File: src/rtl/microwave_cook_ctrl_if.sv
// Control/status bundle between the microwave front panel and the cook sequencer.
interface microwave_cook_ctrl_if #(
    parameter int unsigned TIME_W = 10
);
    logic              start;
    logic              stop;
    logic              time_add;
    logic              door_open;
    logic [1:0]        mode;
    logic              idle;
    logic              cooking;
    logic              magnetron_en;
    logic              beep;
    logic [TIME_W-1:0] remaining;

    // Panel side: drives requests, observes status.
    modport master (
        output start, stop, time_add, door_open, mode,
        input  idle, cooking, magnetron_en, beep, remaining
    );

    // Sequencer side.
    modport slave (
        input  start, stop, time_add, door_open, mode,
        output idle, cooking, magnetron_en, beep, remaining
    );
endinterface

File: src/rtl/microwave_cook_ctrl.sv
// Cook-cycle sequencer: time keeping, 1 s countdown, duty-cycled magnetron drive,
// door interlock, pause/resume/cancel and end-of-cook beep.
module microwave_cook_ctrl #(
    parameter int unsigned CLK_DIV  = 100000000,
    parameter int unsigned TIME_W   = 10,
    parameter int unsigned ADD_SEC  = 30,
    parameter int unsigned MAX_SEC  = 999,
    parameter int unsigned BEEP_SEC = 3
) (
    input logic                 clk,
    input logic                 rst,
    microwave_cook_ctrl_if.slave bus
);
    localparam int unsigned PRE_W  = (CLK_DIV > 1) ? $clog2(CLK_DIV) : 1;
    localparam int unsigned BEEP_W = (BEEP_SEC > 1) ? $clog2(BEEP_SEC + 1) : 1;
    localparam int unsigned WIN_W  = 4;

    localparam logic [PRE_W-1:0]  PRE_LAST  = PRE_W'(CLK_DIV - 1);
    localparam logic [BEEP_W-1:0] BEEP_LAST = BEEP_W'(BEEP_SEC - 1);
    localparam logic [WIN_W-1:0]  WIN_LAST  = WIN_W'(9);
    localparam logic [1:0]        MODE_LOW  = 2'b01;
    localparam logic [1:0]        MODE_NORM = 2'b10;
    localparam logic [1:0]        MODE_HIGH = 2'b11;

    typedef enum logic [1:0] {
        S_IDLE  = 2'd0,
        S_COOK  = 2'd1,
        S_PAUSE = 2'd2,
        S_DONE  = 2'd3
    } state_t;

    state_t              state_q;
    logic [TIME_W-1:0]   remaining_q;
    logic [PRE_W-1:0]    presc_q;
    logic [WIN_W-1:0]    win_q;
    logic [BEEP_W-1:0]   beep_cnt_q;
    logic [1:0]          mode_q;

    logic                tick_c;
    logic [TIME_W:0]     sum_c;
    logic [TIME_W-1:0]   added_c;
    logic [WIN_W-1:0]    on_win_c;
    logic                start_ok_c;

    // One-second tick: prescaler runs only while cooking or beeping.
    assign tick_c = ((state_q == S_COOK) || (state_q == S_DONE)) && (presc_q == PRE_LAST);

    // Saturating time_add, summed one bit wider so the overflow is visible.
    assign sum_c   = {1'b0, remaining_q} + (TIME_W+1)'(ADD_SEC);
    assign added_c = (sum_c > (TIME_W+1)'(MAX_SEC)) ? TIME_W'(MAX_SEC) : sum_c[TIME_W-1:0];

    assign start_ok_c = bus.start && !bus.door_open;

    // On-window length out of 10 s for the latched power mode (00 behaves as normal).
    always_comb begin
        on_win_c = WIN_W'(6);
        case (mode_q)
            MODE_LOW:  on_win_c = WIN_W'(3);
            MODE_NORM: on_win_c = WIN_W'(6);
            MODE_HIGH: on_win_c = WIN_W'(10);
            default:   on_win_c = WIN_W'(6);
        endcase
    end

    // Sequencer state, countdown, duty window and beep timer.
    always_ff @(posedge clk or negedge rst) begin
        if (!rst) begin
            state_q     <= S_IDLE;
            remaining_q <= '0;
            presc_q     <= '0;
            win_q       <= '0;
            beep_cnt_q  <= '0;
            mode_q      <= MODE_NORM;
        end else begin
            if ((state_q == S_COOK) || (state_q == S_DONE)) begin
                presc_q <= tick_c ? '0 : presc_q + PRE_W'(1);
            end
            case (state_q)
                S_IDLE: begin
                    if (bus.stop) begin
                        remaining_q <= '0;
                    end else if (start_ok_c) begin
                        state_q <= S_COOK;
                        mode_q  <= bus.mode;
                        win_q   <= '0;
                        presc_q <= '0;
                        if (remaining_q == '0) begin
                            remaining_q <= TIME_W'(ADD_SEC);
                        end
                    end else if (bus.time_add) begin
                        remaining_q <= added_c;
                    end
                end
                S_COOK: begin
                    // Door or stop pre-empts a coincident tick, so that second is not lost.
                    if (bus.door_open || bus.stop) begin
                        state_q <= S_PAUSE;
                    end else if (tick_c) begin
                        remaining_q <= remaining_q - TIME_W'(1);
                        win_q       <= (win_q == WIN_LAST) ? '0 : win_q + WIN_W'(1);
                        if (remaining_q == TIME_W'(1)) begin
                            state_q    <= S_DONE;
                            beep_cnt_q <= '0;
                        end
                    end else if (bus.time_add) begin
                        remaining_q <= added_c;
                    end
                end
                S_PAUSE: begin
                    if (bus.stop) begin
                        state_q     <= S_IDLE;
                        remaining_q <= '0;
                    end else if (start_ok_c) begin
                        state_q <= S_COOK;
                    end else if (bus.time_add) begin
                        remaining_q <= added_c;
                    end
                end
                S_DONE: begin
                    if (bus.start || bus.stop) begin
                        state_q <= S_IDLE;
                    end else if (tick_c) begin
                        beep_cnt_q <= beep_cnt_q + BEEP_W'(1);
                        if (beep_cnt_q == BEEP_LAST) begin
                            state_q <= S_IDLE;
                        end
                    end
                end
                default: state_q <= S_IDLE;
            endcase
        end
    end

    // Status decoded from state; magnetron drops combinationally on door open.
    assign bus.idle         = (state_q == S_IDLE);
    assign bus.cooking      = (state_q == S_COOK);
    assign bus.beep         = (state_q == S_DONE);
    assign bus.remaining    = remaining_q;
    assign bus.magnetron_en = (state_q == S_COOK) && !bus.door_open && (win_q < on_win_c);

endmodule

File: src/flat_wrapper.sv
// flat-port wrapper written by rule: the top's interface ports become plain ports
module microwave_cook_ctrl_flat 
#(
    parameter int unsigned CLK_DIV  = 100000000,
    parameter int unsigned TIME_W   = 10,
    parameter int unsigned ADD_SEC  = 30,
    parameter int unsigned MAX_SEC  = 999,
    parameter int unsigned BEEP_SEC = 3
)
  (clk, rst, bus_start, bus_stop, bus_time_add, bus_door_open, bus_mode, bus_idle, bus_cooking, bus_magnetron_en, bus_beep, bus_remaining);
  microwave_cook_ctrl_if #(.TIME_W(TIME_W)) bus_i ();
  input logic clk;
  input logic rst;
  input wire logic [$bits(bus_i.start)-1:0] bus_start;
  input wire logic [$bits(bus_i.stop)-1:0] bus_stop;
  input wire logic [$bits(bus_i.time_add)-1:0] bus_time_add;
  input wire logic [$bits(bus_i.door_open)-1:0] bus_door_open;
  input wire logic [$bits(bus_i.mode)-1:0] bus_mode;
  output wire logic [$bits(bus_i.idle)-1:0] bus_idle;
  output wire logic [$bits(bus_i.cooking)-1:0] bus_cooking;
  output wire logic [$bits(bus_i.magnetron_en)-1:0] bus_magnetron_en;
  output wire logic [$bits(bus_i.beep)-1:0] bus_beep;
  output wire logic [$bits(bus_i.remaining)-1:0] bus_remaining;
  assign bus_i.start = bus_start;
  assign bus_i.stop = bus_stop;
  assign bus_i.time_add = bus_time_add;
  assign bus_i.door_open = bus_door_open;
  assign bus_i.mode = bus_mode;
  assign bus_idle = bus_i.idle;
  assign bus_cooking = bus_i.cooking;
  assign bus_magnetron_en = bus_i.magnetron_en;
  assign bus_beep = bus_i.beep;
  assign bus_remaining = bus_i.remaining;
  microwave_cook_ctrl #(.CLK_DIV(CLK_DIV), .TIME_W(TIME_W), .ADD_SEC(ADD_SEC), .MAX_SEC(MAX_SEC), .BEEP_SEC(BEEP_SEC)) u_core (.clk(clk), .rst(rst), .bus(bus_i));
endmodule
File: config.mk
export PLATFORM = ihp-sg13g2
export DESIGN_NAME = microwave_cook_ctrl_flat
export DESIGN_NICKNAME = d
export VERILOG_FILES = /design/src/rtl/microwave_cook_ctrl_if.sv /design/src/rtl/microwave_cook_ctrl.sv /design/src/flat_wrapper.sv
export SDC_FILE = /design/constraint.sdc
export NUM_CORES = 1
export LEC_CHECK = 0
export ABC_AREA = 1
export ABC_CLOCK_PERIOD_IN_PS = 1600
export BUFFER_PORTS_ARGS = -buffer_cell sg13g2_buf_2
export CORE_MARGIN = 30
export CORE_UTILIZATION = 40
export DETAILED_ROUTE_END_ITERATION = 10
export GPL_TIMING_DRIVEN = 1
export MAX_ROUTING_LAYER = Metal4
export PLACE_DENSITY_LB_ADDON = 0.05
export SLEW_MARGIN = 10
export SYNTH_ARGS = -nofsm -noshare
export SYNTH_HDL_FRONTEND = slang
export SYNTH_SLANG_ARGS = --single-unit
File: constraint.sdc
create_clock -name clk -period 1.6 [get_ports clk]
set_clock_uncertainty 0.2 [all_clocks]
set_input_delay 0.16 -clock clk [delete_from_list [all_inputs] [get_ports clk]]
set_output_delay 0.16 -clock clk [all_outputs]
set_load 0.005 [all_outputs]
### After elaboration in Yosys (flattened, before gate mapping)

Index checks and enable logic that the tools add are counted.

* reduce and logical (&&, ||, !) cells: 18
* $lt $le $gt $ge: 2
* add/sub/neg operators: 5
* muxes and demuxes: 38
* eq/ne operators: 22
* bitwise logic cells: 1

Operator list (count)
* $mux 27: 5
* $mux 10: 9
* $pmux 10 s3: 1
* $mux 2: 14
* $add 27x1->27 const B: 1
* $eq 27x27->1 const B: 1
* $mux 4: 5
* $pmux 4 s2: 2
* $ne 3x1->1 const B: 4
* $add 10x5->11 const B: 1
* $gt 11x10->1 const B: 1
* $eq 10x1->1 const B: 1
* $logic_not 10->1: 1
* $reduce_and 5->1: 2
* $sub 10x1->10 const B: 1
* $eq 2x2->1 const B: 4
* $ne 2x1->1 const B: 4
* $pmux 2 s4: 1
* $ne 2x2->1 const B: 3
* $reduce_and 6->1: 1
* $add 4x1->4 const B: 1
* $eq 2x1->1 const B: 2
* $eq 4x4->1 const B: 1
* $logic_and 1x1->1: 4
* 13 further kinds: 16

* flip-flop bits (word level): 47
* bits of input ports: 8

### Depth between registers and ports, before layout

Gate-level depths: netlist of run 1.

* depth after elaboration: 8
* mapped depth: 11

### Least setup slack after synthesis of run 1

No wires, ideal clock.

* path type: register to register
* start point: reg u_core.state_q[0]
* end point: reg u_core.presc_q[20]
* buffers on the path: 1
* setup time: 0.118 ns
* period minus slack after synthesis: 1.372 ns
* cell stages (with the launch flop): 9
* data required time: 1.282 ns
* data arrival time: 1.054 ns
* setup slack: 0.228 ns
* path through: dfrbpq_1 buf_8 nand2_2 nor3_2 nand4_1 inv_2 nand2_2 o21ai_1 and3_1

* longest elaborated chain between the ends: 8

Ends and longest elaborated chain
* from (decl): line microwave_cook_ctrl.sv:32 `state_t state_q;`
* from (signal assigned): line microwave_cook_ctrl.sv:68 `state_q <= S_IDLE;`
* from (signal assigned): line microwave_cook_ctrl.sv:83 `state_q <= S_COOK;`
* from (signal assigned): line microwave_cook_ctrl.sv:97 `state_q <= S_PAUSE;`
* $eq 2x1->1 or $eq 2x2->1 (tied branches): line microwave_cook_ctrl.sv:46, microwave_cook_ctrl.sv:75
* $logic_or 1x1->1: line microwave_cook_ctrl.sv:46, microwave_cook_ctrl.sv:75
* $logic_and 1x1->1: line microwave_cook_ctrl.sv:46 `assign tick_c = ((state_q == S_COOK) || (state_q == S_DONE)) && (presc_q == PRE_LAST);`
* $mux 27: line microwave_cook_ctrl.sv:76 `presc_q <= tick_c ? '0 : presc_q + PRE_W'(1);`
* $mux 27: line microwave_cook_ctrl.sv:75 `if ((state_q == S_COOK) || (state_q == S_DONE)) begin`
* $mux 27: line microwave_cook_ctrl.sv:82 `end else if (start_ok_c) begin`
* $mux 27: line microwave_cook_ctrl.sv:80 `if (bus.stop) begin`
* $mux 27 (*): line microwave_cook_ctrl.sv:78 `case (state_q)`
* to (signal assigned): line microwave_cook_ctrl.sv:76
* to (decl): line microwave_cook_ctrl.sv:34 `logic [PRE_W-1:0] presc_q;`

Mark *: on every way between the ends. The rest lies on a longest branch, timed or not.
A chain may end at the register's enable or synchronous reset.

### Final worst setup path of run 1

* start point: reg u_core.state_q[0]
* end point: reg u_core.presc_q[14]

Same word-level chain as after synthesis.

==> results.txt, run 1 <==
Ys Warns: 1
Startpoint type of the worst setup path: register
Synth unique cells: 28
Initial Util: 40.3%
Fraction of layout cells with a size suffix above 1: 12.7%
Hold WS: 0.0172 ns
Dpl cell area: 5970 um2
Crit-path cells: nand2_2 > nor2_1 > nand2_2 > nor3_2 > and2_1 > nand2_1 > nor2_1 > nor2_1 > nor3_2
Die width: 178 um
Crit-path max FO: 8
# setup viols final: 0
Final min period: 1.49 ns
Antenna-violating nets left: 0
Register area share after synthesis: 41.6%
Multi-input logic area: 2860 um2
Syn-to-layout area delta: 11.8%
Final WS setup: 0.111 ns
Yosys reg bits: 47
CTS tree: done
Register area: 2300 um2
Well tap count: 0
CTS Buffer Depth: 2
CTS Buf Count: 9
IO Port Bufs: 21
Min-Delay Path Class: in2reg
Routability cong.: 0.581
# clock sinks: 47
Final Util: 45.1%
IO Pins: 22
PD cells: 618 nW/um2
Unrepaired setup endpoints after global routing: false
Die height: 178 um
Cell count after synthesis: 433
Vias per inst: 5.85
DRT iter0 DRCs: 150
Worst Max-Slew Pin Slew: 0.264 ns
Slew Limit Fails: 0
Final Instance Count excl. Fillers: 503
GRT overflow: 0
Required time of the critical path: 1.51 ns
Fin area: 6190 um2
Skew-Pair Late Insertion Delay: 0.24 ns
Final nets: 512
Post-route DRC violation count: 0
Initial antenna violation count: 0
Total Wirelength: 11100 um
VDD IR-drop max: 6.45 mV
Overall power: 3.82 mW
Slew Limit Headroom: 89.5%
Row count: 31
Core Region: 13700 um2
Synthesized area per cell: 12.8 um2
Status: finished, final reports clean
CP endpoint kind: register
Drt first pass iters: 4
Clock slew at reported path FFs: 0.05 ns
Fin crit share: 93.1%
FILL cells: 891
WL/cell: 22.2 um
Max-fanout violation count: 0
Vias: 2944
Fmax: 0.672 GHz
H-Tree Depth: 3
Dpl ws: 0.0487 ns
Clock Tree Root: buf_4
Most common cell after layout, fill and taps aside: nor2_1
Setup TNS: 0 ns
Antenna diodes: 0
Crit Path Class: reg2reg
First-pass GRT wire length: 17800 um
Cell area after synthesis: 5540 um2
Die Footprint: 31600 um2
Dpl cells: 489
Largest net degree at the start of global routing: 9
Pleak: 484 nW
CP most frequent cell: nor2_1
CP top delay family: simple AND/OR/NAND/NOR gates
Worst path slowest cell: dfrbpq_1
Max-cap viol count: 0
Critical Path Max Stage Delay: 0.27 ns
Bufs and invs on worst path: 0
Vias in the first global route: 2884
Final Hold Fails: 0
GRT Util Overall: 6.83%
Detailed Place HPWL: 8870 um
Critical Path AT: 1.40 ns
Syn_nets: 441
Commonest non-fill, non-tap cells in the layout: nor2_1, nand2_1, inv_1
-- where the power goes --
| group | total, mW | internal, mW | switching [mW] |
|---|---|---|---|
| combinational | 1.22 | 0.499 | 0.720 |
| sequential | 2.12 | 1.95 | 0.162 |
| clock | 0.490 | 0.209 | 0.280 |
| total | 3.82 | 2.66 | 1.16 |
-- registers in the layout (all words and copies together), names as in the netlist --
signal / cells
u_core.presc_q: 27
u_core.bus.remaining: 10
u_core.win_q: 4
u_core.beep_cnt_q: 2
u_core.mode_q: 2
u_core.state_q: 2
-- cells by family after synthesis --
kind of cell | Yosys count | share of synthesized area [%]
buf+inv | 63 | 6.85
compound gates | 49 | 8.13
xor+xnor | 13 | 3.41
flops | 47 | 41.6
simple gates | 261 | 40.0
-- Yosys cell counts --
library cell,instances,area share (%)
nor4_1,2,0.39
nor3_1,34,5.6
and2_1,6,0.98
nor3_2,7,2.1
a22oi_1,1,0.20
a21oi_1,29,4.8
nor2_1,90,12
inv_2,5,0.66
xnor2_1,12,3.1
nor2_2,2,0.39
nor4_2,1,0.39
nor2b_1,3,0.49
buf_2,1,0.16
nand2_2,7,1.4
xor2_1,1,0.26
inv_1,53,5.2
nand3_1,18,2.9
nand2_1,67,8.8
nand2b_1,5,0.82
nor2b_2,2,0.46
nand3b_1,2,0.46
and3_1,4,0.92
buf_8,1,0.43
o21ai_1,18,2.9
buf_1,3,0.39
nand4_1,11,2.2
a21o_1,1,0.23
dfrbpq_1,47,42
-- metal layers --
metal   part of all wire, %  vias to the layer above  track usage, %  wire (um)
Metal1                    -                     1582               -          -
Metal5                    0                        -               -          0
Metal2                   56                     1317            13.0       6200
Metal3                   42                       45            7.36       4730
Metal4                  1.9                        0               0        216
-- path summary, 6_finish.rpt --
path	from	slack [ns]	cells after the start	endpoint
worst min-delay path	bus_start	0.02	4	u_core.state_q[1]
max in group asynchronous	rst	0.50	4	u_core.win_q[3]
min in group asynchronous	rst	0.33	2	u_core.bus.remaining[6]
worst max-delay path	u_core.state_q[0]	0.11	9	u_core.presc_q[14]
worst max register to register	u_core.state_q[0]	0.11	9	u_core.presc_q[14]
worst min register to register	u_core.beep_cnt_q[0]	0.11	2	u_core.beep_cnt_q[0]
-- repair_timing --
| item | CTS | global route |
|---|---|---|
| hold endpoints to repair | 7 | 0 |
| hold buffers | 3 | 0 |
| setup buffers | 0 | 1 |
| setup endpoints to repair | 0 | 29 |
| resized for setup | 0 | 3 |
-- final cells by class --
type	count	share of cell area [%]
Clock inverter	1	0.0880
Clock buffer	9	2.11
Sequential cell	47	37.2
Timing Repair Buffer	65	9.00
Multi-Input combinational cell	323	46.3
Inverter	58	5.31
-- worst register-to-register path, delay by kind of cell (launching register included) --
family | cells | stage delay [ns]
flops | 1 | 0.27
simple gates | 9 | 0.88
Power figures use the tool's default switching activity.
==> run 2: changes to the inputs <==
--- a/config.mk
+++ b/config.mk
@@ -5,7 +5,6 @@
 export SDC_FILE = /design/constraint.sdc
 export NUM_CORES = 1
 export LEC_CHECK = 0
-export ABC_AREA = 1
 export ABC_CLOCK_PERIOD_IN_PS = 1600
 export BUFFER_PORTS_ARGS = -buffer_cell sg13g2_buf_2
 export CORE_MARGIN = 30
==> run 2 against run 1 <==
Power down 26%. Final area down 1.2%. Non-clock buffer count up 23. First-iteration DRC count down 33%. Via count down 7.6%. Fmax down 2.3%. Count of clock-buffer cells in the layout unchanged. Wire length down 2.7%. Clock power down 3%. Final cell count down 12%. Critical path type unchanged.
==> results.txt, run 2 <==
Status: finished, final reports clean
Worst Max-Slew Pin Slew: 0.326 ns (+0.0620 ns)
Synthesized area per cell: 14.9 um2 (+16%)
IO Pins: 22 (unchanged)
Post-route DRC violation count: 0 (unchanged)
Synth unique cells: 33 (+18%)
Largest net degree at the start of global routing: 9 (unchanged)
Final nets: 451 (-12%)
Clock Tree Root: buf_4
Max-cap viol count: 0 (unchanged)
Antenna diodes: 0 (unchanged)
Syn-to-layout area delta: 14.2%
Well tap count: 0 (unchanged)
Core Region: 13100 um2 (-4.8%)
Crit-path max FO: 4 (-4)
Max-fanout violation count: 0 (unchanged)
Skew-Pair Late Insertion Delay: 0.24 ns (about the same)
Setup TNS: 0 ns (unchanged)
Total Wirelength: 10800 um (-2.7%)
Required time of the critical path: 1.51 ns (about the same)
Drt first pass iters: 4 (unchanged)
IO Port Bufs: 21 (unchanged)
# clock sinks: 47 (unchanged)
Worst Setup SP: u_core.presc_q[10]
First-pass GRT wire length: 17500 um (-2.1%)
Initial Util: 41.0% (+0.65 points)
Slew Limit Headroom: 87.0% (-2.5 points)
Synth top area share: 43.0% (+1.4 points)
GRT overflow: 0 (unchanged)
Register area share after synthesis: 43.0% (+1.4 points)
# setup viols final: 0 (unchanged)
Yosys reg bits: 47 (unchanged)
Flip-flop count of the largest register after layout: 27 (unchanged)
Die width: 176 um (-1.1%)
Initial antenna violation count: 0 (unchanged)
Crit path to: u_core.win_q[1]
Vias per inst: 6.16 (+5.2%)
RR Startpoint: u_core.presc_q[10]
Final Hold Fails: 0 (unchanged)
GR Layer Usage Metal3: 7.11% (-0.25 points)
Dpl ws: 0.0521 ns (+0.00345 ns)
Area contributors post-synth: dfrbpq_1, nor2_1, o21ai_1
Antenna-violating nets left: 0 (unchanged)
Cell area after synthesis: 5350 um2 (-3.3%)
Pleak: 455 nW (-5.9%)
Crit Path Class: reg2reg
Routability cong.: 0.594 (+2.2%)
GR Util Metal4: 0% (unchanged)
Startpoint type of the worst setup path: register
Clock slew at reported path FFs: 0.05 ns (about the same)
Fraction of layout cells with a size suffix above 1: 12.0% (-0.73 points)
CTS tree: done
Reg2Reg Setup Slack: 0.08 ns (-0.03 ns)
Crit-path cells: nor4_2 > and4_1 > and4_2 > nand3_1 > or3_1 > a21oi_2
Row count: 30 (-3.2%)
Fmax: 0.656 GHz (-2.3%)
Global routing usage on Metal2: 12.9% (-0.062 points)
GRT Util Overall: 6.71% (-0.12 points)
Commonest non-fill, non-tap cells in the layout: buf_1, nor2_1, dfrbpq_1
CTS Buf Count: 9 (unchanged)
Top_reg_cell synth: dfrbpq_1
CP endpoint kind: register
Busiest grt layer: Metal2
Post-synth top cells: nor2_1, dfrbpq_1, nand2_1
Critical Path AT: 1.44 ns (+0.04 ns)
Syn_nets: 368 (-17%)
Fin crit share: 95.2% (+2.2 points)
VDD IR-drop max: 6.59 mV (+2.2%)
Slew Limit Fails: 0 (unchanged)
Cell count after synthesis: 360 (-17%)
Vias in the first global route: 2777 (-3.7%)
Final WS setup: 0.0764 ns (-0.0348 ns)
H-Tree Depth: 3 (unchanged)
Vias: 2721 (-7.6%)
Critical Path Max Stage Delay: 0.22 ns (-0.05 ns)
Die Footprint: 30900 um2 (-2.2%)
WL/cell: 24.5 um (+11%)
Leading area contributor after synthesis: dfrbpq_1
R2R depth: 6 (-3)
Final min period: 1.52 ns (+0.0348 ns)
CTS Buffer Depth: 2 (unchanged)
Most frequent cell after synthesis: nor2_1
DRT iter0 DRCs: 101 (-33%)
Most common cell after layout, fill and taps aside: buf_1
Worst path slowest cell: dfrbpq_1
Reg-to-Reg End: u_core.win_q[1]
Die height: 176 um (-1.1%)
Biggest register: u_core.presc_q
PD cells: 460 nW/um2 (-26%)
Min-Delay Path Class: in2reg
Ys Warns: 1 (unchanged)
Detailed Place HPWL: 8440 um (-4.8%)
==> run 2: changes by cell type in the layout (fill, tap and decap cells not counted), moves of 14 or more <==
cell / previous run / this run
buf_1: 33 / 55
inv_1: 54 / 13
nand2_1: 66 / 34
nor2_1: 90 / 50
nor3_1: 33 / 6
xor2_1: 1 / 15
==> run 2: routing by layer <==
metal / wire length (um) / vias up
Metal1: - / 1446
Metal2: 6250 / 1247
Metal3: 4510 / 28
Metal4: 83 / 0
Metal5: 0 / -
==> run 2: power by group <==
part | total [mW] | internal [mW] | switching [mW]
combinational | 0.551 | 0.235 | 0.316
clock | 0.477 | 0.209 | 0.268
sequential | 1.78 | 1.74 | 0.0463
==> run 2: how the worst min path moves through the flow <==
stage | start | endpoint | cells past startpoint
3_5_place_dp | bus_mode[1] | u_core.mode_q[1] | 2
4_1_cts | bus_door_open | u_core.state_q[0] | 4
5_1_grt | bus_door_open | u_core.state_q[0] | 4
6_report | bus_door_open | u_core.state_q[0] | 4
2_1_floorplan | bus_mode[1] | u_core.mode_q[1] | 1
3_3_place_gp | u_core.beep_cnt_q[1] | u_core.beep_cnt_q[1] | 2
==> run 2: critical path, delay by kind of cell, from the launching register on <==
family | cells | cell delay, ns
AO/OA/AOI/OAI | 1 | 0.06
flip-flops | 1 | 0.22
AND/OR/NAND/NOR | 5 | 0.92
==> run 2: stage by stage <==
step,cell area (um2),instances,power (mW),hold slack [ns],utilization (%)
floorplan,5350,360,2.13,0.0322,-
global placement,5810,424,2.33,0.0938,44.5
detailed placement,5810,424,2.33,0.0973,44.5
CTS,6010,438,2.81,0.00500,46.0
global route,6120,442,2.96,0.0284,46.8
finish,6120,442,2.81,0.0181,46.8
==> run 2: area by class of cell <==
cell class | count | area [um2]
repair buffers | 88 | 748
fillers | 814 | 6950
flip-flops and latches | 47 | 2310
clock inverters | 1 | 5.44
inverters | 13 | 72.6
clock buffers | 9 | 131
multi-input cells | 284 | 2850
==> run 2: logic make-up (layout without fill, tap and decap cells) <==
logic type / count (synthesis) / in the layout / synth area share (%)
simple gates: 192 / 192 / 33.1
compound gates: 62 / 62 / 11.1
mux: 1 / 1 / 0.339
flops: 47 / 47 / 43.0
buf+inv: 29 / 111 / 4.51
xor+xnor: 29 / 29 / 7.86
==> run 2: what timing repair did <==
item	CTS	global route
gates resized for setup	0	14
endpoints found under the hold margin	6	0
setup endpoints to repair	0	23
setup buffers	0	4
hold buffers	4	0
==> run 3: changes to the inputs <==
--- a/config.mk
+++ b/config.mk
@@ -7,12 +7,15 @@
 export LEC_CHECK = 0
 export ABC_CLOCK_PERIOD_IN_PS = 1600
 export BUFFER_PORTS_ARGS = -buffer_cell sg13g2_buf_2
+export CELL_PAD_IN_SITES_DETAIL_PLACEMENT = 0
+export CELL_PAD_IN_SITES_GLOBAL_PLACEMENT = 1
 export CORE_MARGIN = 30
 export CORE_UTILIZATION = 40
 export DETAILED_ROUTE_END_ITERATION = 10
 export GPL_TIMING_DRIVEN = 1
 export MAX_ROUTING_LAYER = Metal4
 export PLACE_DENSITY_LB_ADDON = 0.05
+export RECOVER_POWER = 100
 export SLEW_MARGIN = 10
 export SYNTH_ARGS = -nofsm -noshare
 export SYNTH_HDL_FRONTEND = slang
==> run 3 against run 2 <==
Critical path depth is 3 higher. Worst hold slack worse by 0.0011 ns. Die area stayed put. Non-clock buffer count is 21 higher. Final cell count is 4.8% higher. Combinational power is 7.6% higher. Worst setup slack worse by 0.025 ns. Flip-flop and latch count stayed put. First-iteration DRC count is 18% lower. Register-to-register slack worse by 0.02 ns. Critical endpoint is now u_core.bus.remaining[8]. Largest cell class unchanged. Highest routed layer unchanged.
==> results.txt, run 3 (synthesis results as in run 2) <==
CTS Buf Count: 9 (unchanged)
Commonest non-fill, non-tap cells in the layout: buf_1, nor2_1, dfrbpq_1
IO Pins: 22 (unchanged)
H-Tree Depth: 3 (unchanged)
RR Startpoint: u_core.bus.remaining[6]
Slew Limit Fails: 0 (unchanged)
Metal3 wire length: 5570 um (+24%)
Crit path to: u_core.bus.remaining[8]
Slew Limit Headroom: 87.7% (+0.73 points)
Final Util: 48.3% (+1.5 points)
Clock Tree Root: buf_4
Final min period: 1.55 ns (+0.0248 ns)
Crit-path max FO: 7 (+3)
Required time of the critical path: 1.52 ns (about the same)
Max layer used: Metal4
Die height: 176 um (unchanged)
Worst Setup SP: u_core.bus.remaining[6]
Unrepaired setup endpoints after global routing: true
Biggest register: u_core.presc_q
Setup TNS: 0 ns (unchanged)
DRT iter0 DRCs: 83 (-18%)
Skew-Pair Late Insertion Delay: 0.24 ns (about the same)
CP endpoint kind: register
Dpl cells: 440 (+3.8%)
Reg2Reg Setup Slack: 0.05 ns (-0.02 ns)
# clock sinks: 47 (unchanged)
Final nets: 472 (+4.7%)
Startpoint type of the worst setup path: register
GRT overflow: 0 (unchanged)
Max-cap viol count: 0 (unchanged)
Worst Max-Slew Pin Slew: 0.307 ns (-0.0183 ns)
Pleak: 442 nW (-2.9%)
IO Port Bufs: 21 (unchanged)
Antenna diodes: 0 (unchanged)
Vias in the first global route: 2976 (+7.2%)
Crit Path Class: reg2reg
Routability cong.: 0.606 (+2.0%)
WL/cell: 24.3 um (-0.94%)
Die Footprint: 30900 um2 (unchanged)
Clock slew at reported path FFs: 0.06 ns (about the same)
First-pass GRT wire length: 18600 um (+6.6%)
VDD IR-drop max: 6.53 mV (-0.88%)
Most common cell after layout, fill and taps aside: buf_1
Flip-flop count of the largest register after layout: 27 (unchanged)
CTS Buffer Depth: 2 (unchanged)
Status: finished, final reports clean
Vias per inst: 5.99 (-2.7%)
Critical Path AT: 1.46 ns (+0.02 ns)
R2R depth: 9 (+3)
Metal4 wire length: 129 um (+55%)
PD cells: 452 nW/um2 (-1.8%)
CTS tree: done
Detailed Place HPWL: 8890 um (+5.4%)
Initial Util: 41.0% (unchanged)
Fin crit share: 96.8% (+1.5 points)
Final Hold Fails: 0 (unchanged)
Die width: 176 um (unchanged)
Well tap count: 0 (unchanged)
Antenna-violating nets left: 0 (unchanged)
Core Region: 13100 um2 (unchanged)
Fraction of layout cells with a size suffix above 1: 11.2% (-0.76 points)
Post-route DRC violation count: 0 (unchanged)
Reg-to-Reg End: u_core.bus.remaining[8]
Syn-to-layout area delta: 17.9%
Hold path depth: 4 (unchanged)
Drt first pass iters: 5 (+1)
Fmax: 0.646 GHz (-1.6%)
Row count: 30 (unchanged)
Largest net degree at the start of global routing: 9 (unchanged)
GRT Util Overall: 7.17% (+0.46 points)
Final Instance Count excl. Fillers: 463 (+4.8%)
Min-Delay Path Class: in2reg
Max-fanout violation count: 0 (unchanged)
FILL cells: 811 (-0.37%)
Total Wirelength: 11300 um (+3.8%)
Metal2 wire length: 5550 um (-11%)
Initial antenna violation count: 0 (unchanged)
# setup viols final: 0 (unchanged)
Vias: 2772 (+1.9%)
## run 3: changes by cell type in the layout (fill, tap and decap cells not counted), sizes merged
cell and change:
buf +21
## run 3: area by class of cell
| cell class | instances | area, um2 | share of cell area, % |
|---|---|---|---|
| multi-input cells | 284 | 2860 | 45.3 |
| flip-flops and latches | 47 | 2300 | 36.5 |
| repair buffers | 109 | 931 | 14.7 |
| clock buffers | 9 | 131 | 2.07 |
| inverters | 13 | 85.3 | 1.35 |
| clock inverters | 1 | 5.44 | 0.0862 |
## run 3: worst min-delay path by stage
stage,endpoint,from
after floorplan,u_core.mode_q[1],bus_mode[1]
after global placement,u_core.beep_cnt_q[1],u_core.beep_cnt_q[1]
after detailed placement,u_core.mode_q[1],bus_mode[1]
after CTS,u_core.state_q[0],bus_stop
after global routing,u_core.state_q[1],bus_stop
final,u_core.state_q[0],bus_stop
## run 3: critical path, cell delays in order, from the launching register on
cell      delay [ns]
dfrbpq_1        0.19
nor4_2          0.13
buf_2           0.10
nand3_1         0.08
buf_2           0.10
a22oi_1         0.13
buf_4           0.16
and4_1          0.17
a21oi_2         0.06
o21ai_1         0.10
## run 3: power by group
part	switching [mW]	internal [mW]
Combinational	0.337	0.256
Sequential	0.0422	1.73
Clock	0.272	0.209
## run 3: through the flow
stage | cell area [um2] | hold WS [ns] | power, mW | setup WS (ns)
floorplan | 5350 | 0.0322 | 2.13 | 0.0901
global placement | 5980 | 0.0936 | 2.38 | -0.0197
detailed placement | 5980 | 0.0963 | 2.37 | -0.0336
CTS | 6190 | 0.0119 | 2.85 | 0.0157
global route | 6310 | 0.0166 | 2.98 | -0.0641
finish | 6310 | 0.0171 | 2.85 | 0.0516
## run 3: layer usage
| metal | track usage (%) | up-vias |
|---|---|---|
| Metal1 | - | 1490 |
| Metal2 | 12.0 | 1252 |
| Metal3 | 8.99 | 30 |
| Metal4 | 0 | 0 |
| Metal5 | - | - |
## run 3: what timing repair did
action / in CTS / in global routing
endpoints found under the setup margin: 4 / 27
pin swaps: 0 / 19
gates resized for setup: 2 / 19
setup buffers: 0 / 9
endpoints found under the hold margin: 6 / 0
hold buffers: 4 / 0
